## src/rtl/grid_pkg.sv

```systemverilog
// Shared constants and state encoding for the grid cell-drawing sequencer.
package grid_pkg;

  localparam int GRID_COLS   = 40;
  localparam int GRID_ROWS   = 30;
  localparam int CELL_PIX    = 16;
  localparam int DRAW_CYCLES = 17;
  localparam int ADDR_W      = 6;
  localparam int ROW_W       = 5;
  localparam int STEP_W      = 5;

  typedef enum logic [2:0] {
    S_IDLE  = 3'd0,
    S_FETCH = 3'd1,
    S_WAIT  = 3'd2,
    S_LOAD  = 3'd3,
    S_DRAW  = 3'd4,
    S_DONE  = 3'd5
  } draw_state_e;

endpackage

```

## src/rtl/grid_draw_ctrl_draw_step_counter.sv

```systemverilog
// Step counter for one cell's DRAW phase: flags the first (k==0) and last (k==CYCLES-1) step.
module draw_step_counter
  import grid_pkg::*;
#(
  parameter int CYCLES = grid_pkg::DRAW_CYCLES
) (
  input  logic clk,
  input  logic reset_n,
  input  logic active,
  output logic first,
  output logic last
);

  localparam logic [STEP_W-1:0] TC_LOAD = STEP_W'(CYCLES - 1);

  // Down-counter holds the steps remaining; reloads whenever DRAW is not active.
  logic [STEP_W-1:0] remain;

  always_ff @(posedge clk) begin
    if (!reset_n || !active) begin
      remain <= TC_LOAD;
    end else if (remain != '0) begin
      remain <= remain - 1'b1;
    end
  end

  assign first = (remain == TC_LOAD);
  assign last  = (remain == '0);

endmodule

```

## src/rtl/grid_draw_ctrl.sv

```systemverilog
// Frame sequencer: fetches one row word per grid row and steps the datapath through 4x4 cells.
//   state | meaning
//   IDLE  | waiting for start; addr/register hold last values
//   FETCH | one-cycle row_rd for row 'register'
//   WAIT  | waiting for row_valid from the row store
//   LOAD  | ld_x/ld_y/ld_c, clears datapath pixel counter
//   DRAW  | DRAW_CYCLES enable cycles, plot on all but the first
//   DONE  | one-cycle done pulse
module grid_draw_ctrl
  import grid_pkg::*;
#(
  parameter int COLS        = grid_pkg::GRID_COLS,
  parameter int ROWS        = grid_pkg::GRID_ROWS,
  parameter int DRAW_CYCLES = grid_pkg::DRAW_CYCLES
) (
  input  logic       clk,
  input  logic       reset_n,
  input  logic       start,
  output logic       busy,
  output logic       done,
  output logic       row_rd,
  output logic [4:0] row_idx,
  input  logic       row_valid,
  output logic       ld_x,
  output logic       ld_y,
  output logic       ld_c,
  output logic       enable,
  output logic [4:0] register,
  output logic [5:0] addr,
  output logic       plot
);

  localparam logic [2:0] ST_IDLE  = S_IDLE;
  localparam logic [2:0] ST_FETCH = S_FETCH;
  localparam logic [2:0] ST_WAIT  = S_WAIT;
  localparam logic [2:0] ST_LOAD  = S_LOAD;
  localparam logic [2:0] ST_DRAW  = S_DRAW;
  localparam logic [2:0] ST_DONE  = S_DONE;

  localparam logic [ADDR_W-1:0] LAST_COL = ADDR_W'(COLS - 1);
  localparam logic [ROW_W-1:0]  LAST_ROW = ROW_W'(ROWS - 1);

  logic [2:0]        state, state_nx;
  logic [ADDR_W-1:0] addr_q, addr_nx;
  logic [ROW_W-1:0]  reg_q, reg_nx;
  logic              ld_q;
  logic              step_first, step_last;
  logic              plot_nx;

  draw_step_counter #(.CYCLES(DRAW_CYCLES)) u_step (
    .clk     (clk),
    .reset_n (reset_n),
    .active  (state == ST_DRAW),
    .first   (step_first),
    .last    (step_last)
  );

  always_comb begin
    state_nx = state;
    addr_nx  = addr_q;
    reg_nx   = reg_q;
    case (state)
      ST_IDLE: begin
        if (start) begin
          state_nx = ST_FETCH;
          addr_nx  = '0;
          reg_nx   = '0;
        end
      end
      ST_FETCH: state_nx = ST_WAIT;
      ST_WAIT: begin
        if (row_valid) state_nx = ST_LOAD;
      end
      ST_LOAD: state_nx = ST_DRAW;
      ST_DRAW: begin
        if (step_last) begin
          if (addr_q != LAST_COL) begin
            addr_nx  = addr_q + 1'b1;
            state_nx = ST_LOAD;
          end else if (reg_q != LAST_ROW) begin
            addr_nx  = '0;
            reg_nx   = reg_q + 1'b1;
            state_nx = ST_FETCH;
          end else begin
            state_nx = ST_DONE;
          end
        end
      end
      ST_DONE: state_nx = ST_IDLE;
      default: state_nx = ST_IDLE;
    endcase
  end

  // Plot rises after the k==0 step and stays up until the last step of the cell.
  assign plot_nx = (state == ST_DRAW) && !step_last && (step_first || plot);

  always_ff @(posedge clk) begin
    if (!reset_n) begin
      state  <= ST_IDLE;
      addr_q <= '0;
      reg_q  <= '0;
      busy   <= 1'b0;
      done   <= 1'b0;
      row_rd <= 1'b0;
      ld_q   <= 1'b0;
      enable <= 1'b0;
      plot   <= 1'b0;
    end else begin
      state  <= state_nx;
      addr_q <= addr_nx;
      reg_q  <= reg_nx;
      busy   <= (state_nx != ST_IDLE);
      done   <= (state_nx == ST_DONE);
      row_rd <= (state_nx == ST_FETCH);
      ld_q   <= (state_nx == ST_LOAD);
      enable <= (state_nx == ST_DRAW);
      plot   <= plot_nx;
    end
  end

  assign ld_x     = ld_q;
  assign ld_y     = ld_q;
  assign ld_c     = ld_q;
  assign addr     = addr_q;
  assign register = reg_q;
  assign row_idx  = reg_q;

endmodule

```

## config.mk

```make
export PLATFORM = asap7
export DESIGN_NAME = grid_draw_ctrl
export DESIGN_NICKNAME = d
export VERILOG_FILES = /design/src/rtl/grid_pkg.sv /design/src/rtl/grid_draw_ctrl_draw_step_counter.sv /design/src/rtl/grid_draw_ctrl.sv
export SDC_FILE = /design/constraint.sdc
export NUM_CORES = 1
export LEC_CHECK = 0
export BUFFER_PORTS_ARGS = -buffer_cell BUFx2_ASAP7_75t_R
export CAP_MARGIN = 20
export CORE_MARGIN = 1.2
export CORE_UTILIZATION = 55
export CORNER = WC
export CTS_CLUSTER_SIZE = 25
export DETAILED_ROUTE_END_ITERATION = 10
export PLACE_DENSITY = 0.85
export REMOVE_ABC_BUFFERS = 1
export SETUP_SLACK_MARGIN = 20.0
export SYNTH_ARGS = -nofsm -noshare
export SYNTH_HDL_FRONTEND = slang
export SYNTH_SLANG_ARGS = --single-unit
```

## constraint.sdc

```tcl
# times in ps, capacitances in fF
create_clock -name clk -period 610 [get_ports clk]
set_clock_uncertainty 15 [all_clocks]
set_input_delay 122 -clock clk [delete_from_list [all_inputs] [get_ports clk]]
set_output_delay 122 -clock clk [all_outputs]
set_load 2 [all_outputs]
```

[Word level (Yosys, flattened, before mapping)]
Cells that the tools add are included.
Word-level totals
  bits in registers: 25
  input port bits: 4
  word-level logic and storage cells: 59
  output and inout port bits: 24
Cells by class
  equal/unequal tests: 16
  $add $sub $neg: 3
  multiplexer cells: 16
  reduce and logical (&&, ||, !) cells: 14
Operators by type and width (number)
  6-bit two-way mux: 4
  5-bit two-way mux: 4
  3-bit two-way mux: 5
  3-bit one-hot mux with 5 select lines: 1
  6-bit one-hot mux with 2 select lines: 1
  5-bit one-hot mux with 2 select lines: 1
  3-bit by 2-bit equality test with 1-bit output (second input constant): 3
  3-bit equality test (second input constant): 3
  2-bit inequality test (second input constant): 4
  6-bit by 1-bit adder with 6-bit output (second input constant): 1
  3-bit by 1-bit equality test with 1-bit output (second input constant): 2
  6-bit inequality test (second input constant): 1
  5-bit by 1-bit adder with 5-bit output (second input constant): 1
  5-bit equality test (second input constant): 1
  5-bit logical NOT: 1
  5-bit inequality test (second input constant): 1
  5-bit AND reduction: 1
  5-bit nonzero test: 1
  5-bit by 1-bit subtractor with 5-bit output (second input constant): 1
  4-bit AND reduction: 1
  1-bit logical NOT: 3
  3-bit logical NOT: 1
  3-bit inequality test (second input constant): 1
  3-bit nonzero test: 1
  3 further kinds: 5

[Logic depth before layout (Yosys ltp)]
Gate-level depths: netlist of run 1.
  depth in word-level cells: 6
  gate-level depth with buffers: 8
  mapped depth without buffers: 6

[Cells and area by module]
A second synthesis of run 1 with hierarchy kept.
Second synthesis, totals
  cell total of the unflattened synthesis: 162
  area total of the unflattened synthesis: 19.843 um^2
Modules (own cells, without submodules)
  grid_draw_ctrl: times used 1, area an instance 16.621 um^2, cells each 141, sequential area each 5.832 um^2
  draw_step_counter: times used 1, area an instance 3.222 um^2, cells each 21, sequential area each 1.458 um^2

[Worst setup path after synthesis of run 1]
Ideal clock, no wire load.
  kind: register -> register
  start point: register addr_q[0], in the netlist addr[0]
  end point: register reg_q[3], in the netlist register[3]
  arrival time: 438.0 ps
  period minus slack after synthesis: 461.3 ps
  slack: 148.7 ps
  data required time: 586.8 ps
  cell stages (with the launch flop): 9
  path through: DFFHQNx1 > INVx4 > AND5x2 > OAI22x1 > OR4x1 > BUFx6f > AO21x1 > AO32x1 > BUFx3
On the way
  longest elaborated chain between the ends: 3
RTL lines
  from (decl): line grid_draw_ctrl.sv:44  | logic [ADDR_W-1:0] addr_q, addr_nx;
  from (signal assigned): line grid_draw_ctrl.sv:110  | addr_q <= addr_nx;
  6-bit inequality test: line grid_draw_ctrl.sv:77  | if (addr_q != LAST_COL) begin
  2-bit inequality test (no line)
  5-bit AND reduction (no line)
  to (signal assigned): line grid_draw_ctrl.sv:111  | reg_q <= reg_nx;
  to (decl): line grid_draw_ctrl.sv:45  | logic [ROW_W-1:0] reg_q, reg_nx;
No other way between the ends.
A chain may end at the register's enable or synchronous reset.

[Worst setup path after layout of run 1]
  start point: register state[1]
  end point: register reg_q[1], in the netlist register[1]
On the way
  longest elaborated chain between the ends: 3
  elaborated cells on any way between the ends: 9
  those cells by class: eq/ne (5); mux (1); reduce/logical (3)
RTL lines
  from (decl): line grid_draw_ctrl.sv:43  | logic [2:0] state, state_nx;
  from (signal assigned): line grid_draw_ctrl.sv:109  | state <= state_nx;
  3-bit equality test or 3-bit logical NOT (tied branches): line grid_draw_ctrl.sv:62  | case (state)
  2-bit inequality test (no line) or 2-bit nonzero test (tied branches)
  5-bit AND reduction (no line)
Parallel ways exist; a longest one is shown, timed or not.

==> key figures, run 1 <==
Clock tree
  • Post-CTS Hold Buffers: 0
  • Worst-path clk slew: 65 ps
  • CTS Root Buffer Type: BUFx2
  • Post-cts sizing count: 0
  • CTS H-tree depth: 1
  • Number of setup buffers added after CTS: 0
  • CTS Buffer Depth: 2
  • CTS sink cnt: 25
  • TritonCTS clock tree: done
  • Worst-Skew Late Latency: 74 ps
  • Total CTS buffers: 3

Setup path
  • WP data required: 649 ps
  • Crit path max fanout: 11
  • Crit path kind: flop to flop
  • Worst Setup End Kind: flop
  • Startpoint Class: flop
  • CP Data Arrival Time: 536 ps

Pwr
  • Flop pwr share: 56.4%
  • Max IR drop VDD: 0.00238 V
  • P_leak: 280 nW
  • Combinational Power Share: 21.8%
  • Power density over the cells: 3600 nW/um^2
  • Int Pwr: 0.0540 mW
  • Sw Share: 28.2%
  • Psw: 0.0213 mW
  • Clk pwr share: 21.8%

Timing
  • Fin worst setup slack: 113 ps
  • Count of final hold-check violations: 0
  • Relative slew margins: 58.8%
  • Fin. max-slew vios: 0
  • RSZ-0062 raised after global routing: no
  • Minimum clock period: 497 ps
  • Final TNS setup: 0 ps
  • Measured slew at the worst slew-check pin: 132 ps
  • # setup viols final: 0
  • Fmax: 2010 MHz
  • Tcrit/Tclk final: 81.4%

Layout
  • Share of cells above drive strength 1: 41.8%
  • Ant diodes: 0
  • Area Growth Syn to Fin: 13.3%
  • Storage element area: 7.29 um^2
  • Final nets: 170
  • Footprint of the multi-input gates: 9.20 um^2
  • Most frequent cells in the layout: BUFx2 (31), DFFHQNx1 (25), INVx1 (18)
  • Commonest non-fill, non-tap cell in the layout: BUFx2
  • Filler instances: 151

Logic synthesis
  • Gate Count Post-Synth: 146
  • Post-synthesis area per instance: 0.127 um^2
  • Synth Cell Area: 18.6 um^2
  • Post-synthesis cell type count: 30
  • Synth warn: 1
  • Sequential share of the synthesized area: 39.3%
  • Post-synthesis sequential element count: 25

Drt
  • Vias per cell: 5.99
  • DRT Pass-1 Iters: 2
  • M2 Wirelength: 117 um
  • Via count: 1228
  • Wire per inst: 1.50 um
  • Final ANT Viol Nets: 0
  • Drt drc: 0
  • M4 WL post-DR: 26 um
  • DR WL M3: 153 um
  • Total wire length: 308 um
  • DRT iter0 DRCs: 24

Global route
  • GRT overflow: 0
  • Vias in the first global route: 1259
  • Global-route usage over all layers: 5.88%
  • Largest net degree at the start of global routing: 20
  • Global-route wire length before repair: 523 um

Outcome
  • Outcome: finished clean

Die
  • Initial Util: 60.0%
  • Die Width: 8.21 um
  • Core Rows: 20
  • Core area: 30.9 um^2
  • Height of the die: 8.21 um
  • # IOs: 28
  • Die area: 67.4 um^2

Min path
  • Hold Crit Class: input port to flop

Placed design
  • Post-detail-place hpwl: 240 um
  • Pre-CTS setup slack: 122 ps
  • PortBufs: 27
  • Final GP Congestion: 0.479

Job
  • MaxCap Viol Count: 0
[flip-flops by register name, summed over array words and instances, names as in the netlist]
register       count
enable             1
state              3
ld_c               1
busy               1
row_rd             1
done               1
register           5
u_step.remain      5
plot               1
addr               6
[power by group through the flow]
stage	clock network, mW	registers, mW	logic, mW
CTS	0.0165	0.0426	0.0166
global placement	0	0.0442	0.0165
finish	0.0165	0.0426	0.0165
global route	0.0173	0.0428	0.0175
floorplan	0	0.0440	0.0134
detailed placement	0	0.0442	0.0166
[synth_stat cells (all sizes together)]
library cell  number  share of area, %
OR4                4               2.2
AOI221             1               1.1
OA21               8               4.4
AND4               3               1.6
AOI21              1              0.63
AOI211             1              0.94
AND5               4               4.4
NAND3              1              0.86
OR2                4               1.9
AO221              1              0.79
AO21               5               2.4
NOR2               9               4.2
XNOR2              5               4.3
OA211              1              0.63
DFFHQN            25                39
OR3                7               3.3
OAI21              1              0.63
AO32               3               1.9
NAND2              3               1.4
AND3              10               4.7
OAI22              1              0.79
BUF               12               5.2
AND2              13               6.4
INV               23               6.0
[layer usage]
| metal | GRT usage [%] | vias to the layer above | part of all wire (%) |
|---|---|---|---|
| M1 | - | 520 | - |
| M2 | 11.7 | 638 | 38 |
| M3 | 12.3 | 55 | 50 |
| M4 | 2.74 | 15 | 8.4 |
| M5 | 2.02 | 0 | 3.2 |
| M6 | 0 | 0 | 0 |
| M7 | 0 | - | 0 |
[area by class of cell]
type                    instances  share of cell area, %
repair buffers                 27                   9.36
well taps                      40                   5.55
clock buffers                   4                   1.39
inverters                      23                   5.27
flip-flops and latches         25                   34.7
multi-input cells              86                   43.8
[final timing paths]
kind,start,to,slack [ps],cells past startpoint
hold reg to reg,plot,plot,85,2
setup / recovery,state[1],register[1],113,6
setup reg to reg,state[1],register[1],113,6
hold / removal,reset_n,ld_c,82,2
[cell families (layout without fill, tap and decap cells)]
family	after synthesis	after routing	synth area share [%]
AO/OA/AOI/OAI	23	23	14.1
flip-flops	25	25	39.3
buffers and inverters	35	54	11.2
XOR/XNOR	5	5	4.32
AND/OR/NAND/NOR	58	58	31.1
[per-stage QoR]
stage	hold slack (ps)	area [um^2]	power (mW)	utilization (%)	cells
6_report	82.4	21.0	0.0756	68.0	205
3_3_place_gp	85.9	20.7	0.0607	67.1	201
3_5_place_dp	86.1	20.7	0.0608	67.1	201
2_1_floorplan	90.3	17.6	0.0574	-	134
5_1_grt	80.8	21.0	0.0776	68.0	205
4_1_cts	81.0	21.0	0.0757	68.0	205
[critical path: stages (launching register included)]
cell	delay [ps]
DFFHQNx1	121
AND2x4	48
AND2x2	52
AOI221x1	45
OR4x1	111
NOR2x1	38
AO32x1	43
(Power assumes the default switching activity.)
==> run 2, diff against run 1 <==
--- a/config.mk
+++ b/config.mk
@@ -8,11 +8,11 @@
 export BUFFER_PORTS_ARGS = -buffer_cell BUFx2_ASAP7_75t_R
 export CAP_MARGIN = 20
 export CORE_MARGIN = 1.2
-export CORE_UTILIZATION = 55
+export CORE_UTILIZATION = 49
 export CORNER = WC
 export CTS_CLUSTER_SIZE = 25
 export DETAILED_ROUTE_END_ITERATION = 10
-export PLACE_DENSITY = 0.85
+export PLACE_DENSITY = 0.81
 export REMOVE_ABC_BUFFERS = 1
 export SETUP_SLACK_MARGIN = 20.0
 export SYNTH_ARGS = -nofsm -noshare
==> constraint.sdc (replaced) <==
# times in ps, capacitances in fF
create_clock -name clk -period 421 [get_ports clk]
set_clock_uncertainty 15 [all_clocks]
set_input_delay 84.2 -clock clk [delete_from_list [all_inputs] [get_ports clk]]
set_output_delay 84.2 -clock clk [all_outputs]
set_load 2 [all_outputs]
==> key figures, run 2 (same netlist as run 1, synthesis figures left out) <==
Global route
  • Global-route wire length before repair: 603 um (+15%)
  • GRT overflow: 0 (unchanged)
  • Grt M3 use: 12.4% (+0.069 points)
  • Largest net degree at the start of global routing: 20 (unchanged)
  • Top Usage Layer GRT: M2
  • Vias in the first global route: 1418 (+13%)
  • Global-route usage over all layers: 6.09% (+0.21 points)
  • Routing usage on M2: 12.7% (+0.99 points)
  • M4 GRT Util: 2.45% (-0.29 points)

Setup path
  • Critical path, cell by cell: AND5x2 -> BUFx3 -> AOI221x1 -> BUFx3 -> OR4x1 -> AND3x1 -> AO21x1
  • Critical R2R Capture: register[0]
  • CP Data Arrival Time: 503 ps (-33 ps)
  • Crit path max fanout: 4 (-7)
  • Buffers & Inverters on Critical Path: 2 (+2)
  • Setup crit start: u_step.remain[0]
  • R2r setup slk: -21 ps (-134 ps)
  • Worst Setup End Kind: flop
  • Crit-path slowest cell: DFFHQNx1
  • Worst r2r src: u_step.remain[0]
  • Worst path most repeated cell: BUFx3
  • Startpoint Class: flop
  • Max incr delay on CP: 98 ps (-24 ps)
  • WP data required: 482 ps (-167 ps)
  • Cell family with most CP delay: simple AND/OR/NAND/NOR gates
  • Crit path kind: flop to flop
  • Worst R2R Path Depth: 7 (+1)

Die
  • Height of the die: 8.55 um (+4.2%)
  • Initial Util: 51.2% (-8.8 points)
  • # IOs: 28 (unchanged)
  • Die Width: 8.55 um (+4.2%)
  • Die area: 73.2 um^2 (+8.6%)
  • Core area: 36.2 um^2 (+17%)
  • Core Rows: 22 (+10%)

Layout
  • Final nets: 216 (+27%)
  • Most frequent cells in the layout: BUFx2 (61), DFFHQNx1 (25), INVx1 (18)
  • Commonest non-fill, non-tap cell in the layout: BUFx2
  • Area Growth Syn to Fin: 38.3%
  • Number of flip-flops in the largest register: 6 (unchanged)
  • Share of cells above drive strength 1: 56.4% (+15 points)
  • Filler instances: 163 (+7.9%)
  • Final core utilization: 70.8% (+2.8 points)
  • Final Non-Filler Cells: 255 (+24%)
  • Ant diodes: 0 (unchanged)
  • Storage element area: 7.29 um^2 (unchanged)
  • Footprint of the multi-input gates: 9.70 um^2 (+5.4%)

Drt
  • Total wire length: 383 um (+24%)
  • Wire per inst: 1.50 um (about the same)
  • DRT iter0 DRCs: 17 (-29%)
  • Vias per cell: 5.82 (-2.9%)
  • DRT Pass-1 Iters: 2 (unchanged)
  • Via count: 1483 (+21%)
  • Final ANT Viol Nets: 0 (unchanged)
  • Drt drc: 0 (unchanged)

Min path
  • Hold endpoint: ld_c
  • Hold path depth: 2 (unchanged)
  • Hold Crit Class: input port to flop
  • Worst min-delay path startpoint: reset_n

Timing
  • Final TNS setup: -130 ps (-130 ps)
  • Measured slew at the worst slew-check pin: 101 ps (-30.3 ps)
  • Fin worst setup slack: -20.7 ps (-134 ps)
  • Relative slew margins: 68.3% (+9.5 points)
  • Tcrit/Tclk final: 105% (+23 points)
  • Worst hold margin: 44.9 ps (-37.4 ps)
  • # setup viols final: 8 (+8)
  • Fmax: 2260 MHz (+12%)
  • Fin. max-slew vios: 0 (unchanged)
  • Minimum clock period: 442 ps (-55.0 ps)
  • RSZ-0062 raised after global routing: yes
  • Count of final hold-check violations: 0 (unchanged)

Pwr
  • Overall power: 0.139 mW (+84%)
  • P_leak: 383 nW (+37%)
  • Power density over the cells: 5410 nW/um^2 (+51%)
  • Max IR drop VDD: 0.00268 V (+12%)

Clock tree
  • Worst-Skew Late Latency: 76 ps (about the same)
  • CTS Buffer Depth: 2 (unchanged)
  • CTS Root Buffer Type: BUFx2
  • CTS sink cnt: 25 (unchanged)
  • Worst-path clk slew: 70 ps (+5 ps)
  • CTS H-tree depth: 1 (unchanged)
  • Total CTS buffers: 3 (unchanged)
  • TritonCTS clock tree: done

Placed design
  • Post-detail-place hpwl: 270 um (+13%)
  • PortBufs: 27 (unchanged)
  • Placed insts: 237 (+18%)
  • Final GP Congestion: 0.488 (+1.9%)

Outcome
  • Failing checks: negative setup slack
  • Outcome: complete, but fails checks

Job
  • MaxCap Viol Count: 0 (unchanged)
[run 2: metal layers]
layer | up-vias | wire [um]
M5 | 0 | 11
M3 | 77 | 196
M6 | 0 | 0
M4 | 14 | 31
M2 | 777 | 144
M7 | - | 0
M1 | 615 | -
[run 2: per-stage QoR]
stage / setup WS [ps] / cell area, um^2
final: -20.7 / 25.7
after global routing: -33.8 / 25.7
after CTS: -19.4 / 24.8
after detailed placement: -22.6 / 23.3
after global placement: -15.0 / 23.3
after floorplan: -29.7 / 17.6
[run 2: worst max-delay path by stage]
stage / to / slack, ps / cells past startpoint
2_1_floorplan: register[4] / -30 / 6
5_1_grt: register[0] / -34 / 7
6_report: register[0] / -21 / 7
4_1_cts: addr[4] / -19 / 7
3_5_place_dp: addr[4] / -23 / 8
3_3_place_gp: addr[5] / -15 / 7
[run 2: worst register-to-register path, stage by stage (launching register included)]
cell and delay, ps:
DFFHQNx1 98, AND5x2 76, BUFx3 34, AOI221x1 37, BUFx3 41, OR4x1 71
AND3x1 37, AO21x1 34
[run 2: timing repair]
item | CTS | global route
setup buffers | 8 | 8
pin swaps | 10 | 14
resized for setup | 6 | 11
hold endpoints to repair | 0 | 0
gates cloned | 1 | 0
hold buffers | 0 | 0
endpoints found under the setup margin | 11 | 15
[run 2: report_power, final]
part	internal [mW]	leakage (nW)	switching (mW)
Clock	0.0244	12.7	0.0170
Combinational	0.0195	306	0.0171
Sequential	0.0591	64.9	0.00148
Total	0.103	383	0.0355
[run 2: cell type report]
type / count / share of cell area [%]
tap: 44 / 5.00
sequential: 25 / 28.4
multi-input combinational: 87 / 37.8
clock buffer: 4 / 2.56
inverter: 23 / 4.32
timing repair buffer: 72 / 21.9
==> run 3, diff against run 2 <==
--- a/config.mk
+++ b/config.mk
@@ -5,14 +5,15 @@
 export SDC_FILE = /design/constraint.sdc
 export NUM_CORES = 1
 export LEC_CHECK = 0
+export ABC_AREA = 1
 export BUFFER_PORTS_ARGS = -buffer_cell BUFx2_ASAP7_75t_R
 export CAP_MARGIN = 20
 export CORE_MARGIN = 1.2
-export CORE_UTILIZATION = 49
+export CORE_UTILIZATION = 51
 export CORNER = WC
 export CTS_CLUSTER_SIZE = 25
 export DETAILED_ROUTE_END_ITERATION = 10
-export PLACE_DENSITY = 0.81
+export PLACE_DENSITY = 0.82
 export REMOVE_ABC_BUFFERS = 1
 export SETUP_SLACK_MARGIN = 20.0
 export SYNTH_ARGS = -nofsm -noshare
==> key figures, run 3 <==
Logic synthesis
  • Share of the synthesized area in the top cell type: 33.0% (-6.2 points)
  • Synth top cells by count: DFFHQNx1 (25), INVx1 (24), NAND2x1 (16), NOR2x1 (16), AOI21x1 (12)
  • Asr flop ratio synth: 0% (unchanged)
  • Post-synthesis cell type count: 27 (-10%)
  • Synth warn: 1 (unchanged)
  • Largest area contributor in the netlist: DFFHQNx1
  • Post-synthesis sequential element count: 25 (unchanged)
  • Synth Cell Area: 22.1 um^2 (+19%)
  • Area contributors post-synth: DFFHQNx1 (33%), NAND3x1 (7.3%), AOI21x1 (6.3%)
  • Gate Count Post-Synth: 176 (+21%)
  • Post-synthesis area per instance: 0.125 um^2 (-1.4%)
  • Most common cell in the netlist: DFFHQNx1
  • Sequential share of the synthesized area: 33.0% (-6.2 points)
  • Most used DFF post-synth: DFFHQNx1

Timing
  • Measured slew at the worst slew-check pin: 159 ps (+58.0 ps)
  • Tcrit/Tclk final: 95.3% (-9.7 points)
  • Count of final hold-check violations: 0 (unchanged)
  • Minimum clock period: 401 ps (-40.7 ps)
  • # setup viols final: 0 (-8)
  • Worst hold margin: 30.3 ps (-14.6 ps)
  • RSZ-0062 raised after global routing: yes
  • Fin worst setup slack: 20.0 ps (+40.7 ps)
  • Final TNS setup: 0 ps (+130 ps)
  • Fmax: 2490 MHz (+10%)
  • Fin. max-slew vios: 0 (unchanged)
  • Relative slew margins: 50.2% (-18 points)

Setup path
  • Critical path, cell by cell: NAND2x2 -> NOR2x2 -> NAND3x1 -> NOR2x2 -> NOR2x2 -> BUFx6f -> NAND3x1 -> AOI21x1
  • Worst Setup End Kind: flop
  • Worst path most repeated cell: NOR2x2
  • Crit path kind: flop to flop
  • Max incr delay on CP: 109 ps (+11 ps)
  • Startpoint Class: flop
  • Worst R2R Path Depth: 8 (+1)
  • Crit-path slowest cell: DFFHQNx1
  • Buffers & Inverters on Critical Path: 1 (-1)
  • Cell family with most CP delay: simple AND/OR/NAND/NOR gates
  • CP Depth: 8 (+1)
  • R2r setup slk: 20 ps (+41 ps)
  • Crit path max fanout: 7 (+3)
  • CP Data Arrival Time: 440 ps (-63 ps)
  • WP data required: 460 ps (-22 ps)

Die
  • Core Rows: 23 (+4.5%)
  • Die Width: 8.98 um (+4.9%)
  • Height of the die: 8.98 um (+4.9%)
  • Initial Util: 54.4% (+3.2 points)
  • # IOs: 28 (unchanged)
  • Core area: 40.6 um^2 (+12%)
  • Die area: 80.6 um^2 (+10%)

Global route
  • Vias in the first global route: 1446 (+2.0%)
  • Global-route usage over all layers: 5.74% (-0.35 points)
  • GRT overflow: 0 (unchanged)
  • Global-route wire length before repair: 604 um (+0.17%)
  • Largest net degree at the start of global routing: 16 (-20%)

Clock tree
  • CTS H-tree depth: 1 (unchanged)
  • Worst-Skew Late Latency: 77 ps (about the same)
  • CTS Buffer Depth: 2 (unchanged)
  • Worst-path clk slew: 72 ps (+2 ps)
  • TritonCTS clock tree: done
  • Total CTS buffers: 3 (unchanged)
  • CTS sink cnt: 25 (unchanged)
  • CTS Root Buffer Type: BUFx2

Min path
  • Hold Crit Class: input port to flop
  • Hold path depth: 3 (+1)

Layout
  • Number of flip-flops in the largest register: 6 (unchanged)
  • Area Growth Syn to Fin: 25.2%
  • Final Non-Filler Cells: 272 (+6.7%)
  • Share of cells above drive strength 1: 46.0% (-10 points)
  • Ant diodes: 0 (unchanged)
  • Final nets: 231 (+6.9%)
  • Commonest non-fill, non-tap cell in the layout: BUFx2
  • Filler instances: 195 (+20%)
  • Most frequent cells in the layout: BUFx2 (55), DFFHQNx1 (25), INVx1 (21)

Outcome
  • Outcome: finished clean

Pwr
  • Max IR drop VDD: 0.00239 V (-11%)
  • P_leak: 372 nW (-2.9%)
  • Power density over the cells: 4570 nW/um^2 (-16%)

Placed design
  • Placed insts: 250 (+5.5%)
  • Final GP Congestion: 0.470 (-3.7%)
  • PortBufs: 27 (unchanged)
  • Post-detail-place hpwl: 288 um (+6.7%)
  • Pre-CTS setup slack: 28.4 ps (+51.0 ps)

Drt
  • Final ANT Viol Nets: 0 (unchanged)
  • Vias per cell: 5.63 (-3.2%)
  • Total wire length: 383 um (unchanged)
  • Wire per inst: 1.41 um (-6.2%)
  • DRT Pass-1 Iters: 2 (unchanged)
  • Drt drc: 0 (unchanged)
  • Via count: 1532 (+3.3%)
  • DRT iter0 DRCs: 24 (+7)

Job
  • MaxCap Viol Count: 0 (unchanged)
run 3: changes by cell type in the layout (fill, tap and decap cells not counted), sizes merged, moves of 7 or more:
cell | before | now
INV | 23 | 30
NOR2 | 9 | 23
OAI21 | 1 | 9
BUF | 76 | 59
NAND3 | 1 | 10
NAND2 | 3 | 22
AOI21 | 1 | 12
run 3: metal layers:
metal / wire length (um) / track usage, % / vias to the layer above
M5: 14 / 1.74 / 0
M1: - / - / 645
M4: 28 / 2.19 / 17
M6: 0 / 0 / 0
M2: 150 / 12.1 / 808
M3: 190 / 11.8 / 62
M7: 0 / 0 / -
run 3: kinds of logic (layout without fill, tap and decap cells):
group / after synthesis / after routing / synth area share, %
DFF: 25 / 25 / 33.0
and+or+nand+nor: 74 / 75 / 36.9
buffers and inverters: 40 / 89 / 10.2
xor gates and xnor gates: 3 / 3 / 2.18
AOI/OAI and AO/OA: 34 / 34 / 17.6
run 3: cell type report:
| type | instances | area, um^2 | share of cell area (%) |
|---|---|---|---|
| Clock buffer | 4 | 0.656 | 2.38 |
| Tap cell | 46 | 1.34 | 4.86 |
| Sequential cell | 25 | 7.29 | 26.4 |
| Multi-Input combinational cell | 112 | 12.7 | 45.9 |
| Inverter | 30 | 1.49 | 5.39 |
| Timing Repair Buffer | 55 | 4.17 | 15.1 |
run 3: repair_timing:
item                                    in CTS  in global routing
gates resized for setup                      0                  6
hold endpoints to repair                     0                  0
gates cloned                                 0                  1
endpoints found under the setup margin       9                 14
pin swaps                                    0                  5
setup buffers                                3                 14
hold buffers                                 0                  0
run 3: path summary, 6_finish.rpt:
kind	endpoint	startpoint
min	busy	reset_n
max reg2reg	register[1]	state[0]
min reg2reg	u_step.remain[4]	u_step.remain[4]
max	register[1]	state[0]
run 3: worst register-to-register path: cells and delay by family (launching register included):
family / cells / stage delay, ps
simple gates: 6 / 194
buf+inv: 1 / 40
flops: 1 / 109
compound gates: 1 / 19
run 3: power breakdown:
group          internal (mW)  switching, mW  leakage [nW]
registers             0.0579        0.00130          65.0
clock network         0.0245         0.0179          12.7
logic                 0.0103         0.0139           294
total                 0.0927         0.0330           372
run 3: metrics by stage:
step / utilization [%] / total power [mW] / instance area [um^2]
floorplan: - / 0.0776 / 21.2
global placement: 62.7 / 0.0828 / 25.4
detailed placement: 62.7 / 0.0831 / 25.4
CTS: 64.8 / 0.124 / 26.3
global route: 68.1 / 0.129 / 27.6
finish: 68.1 / 0.126 / 27.6
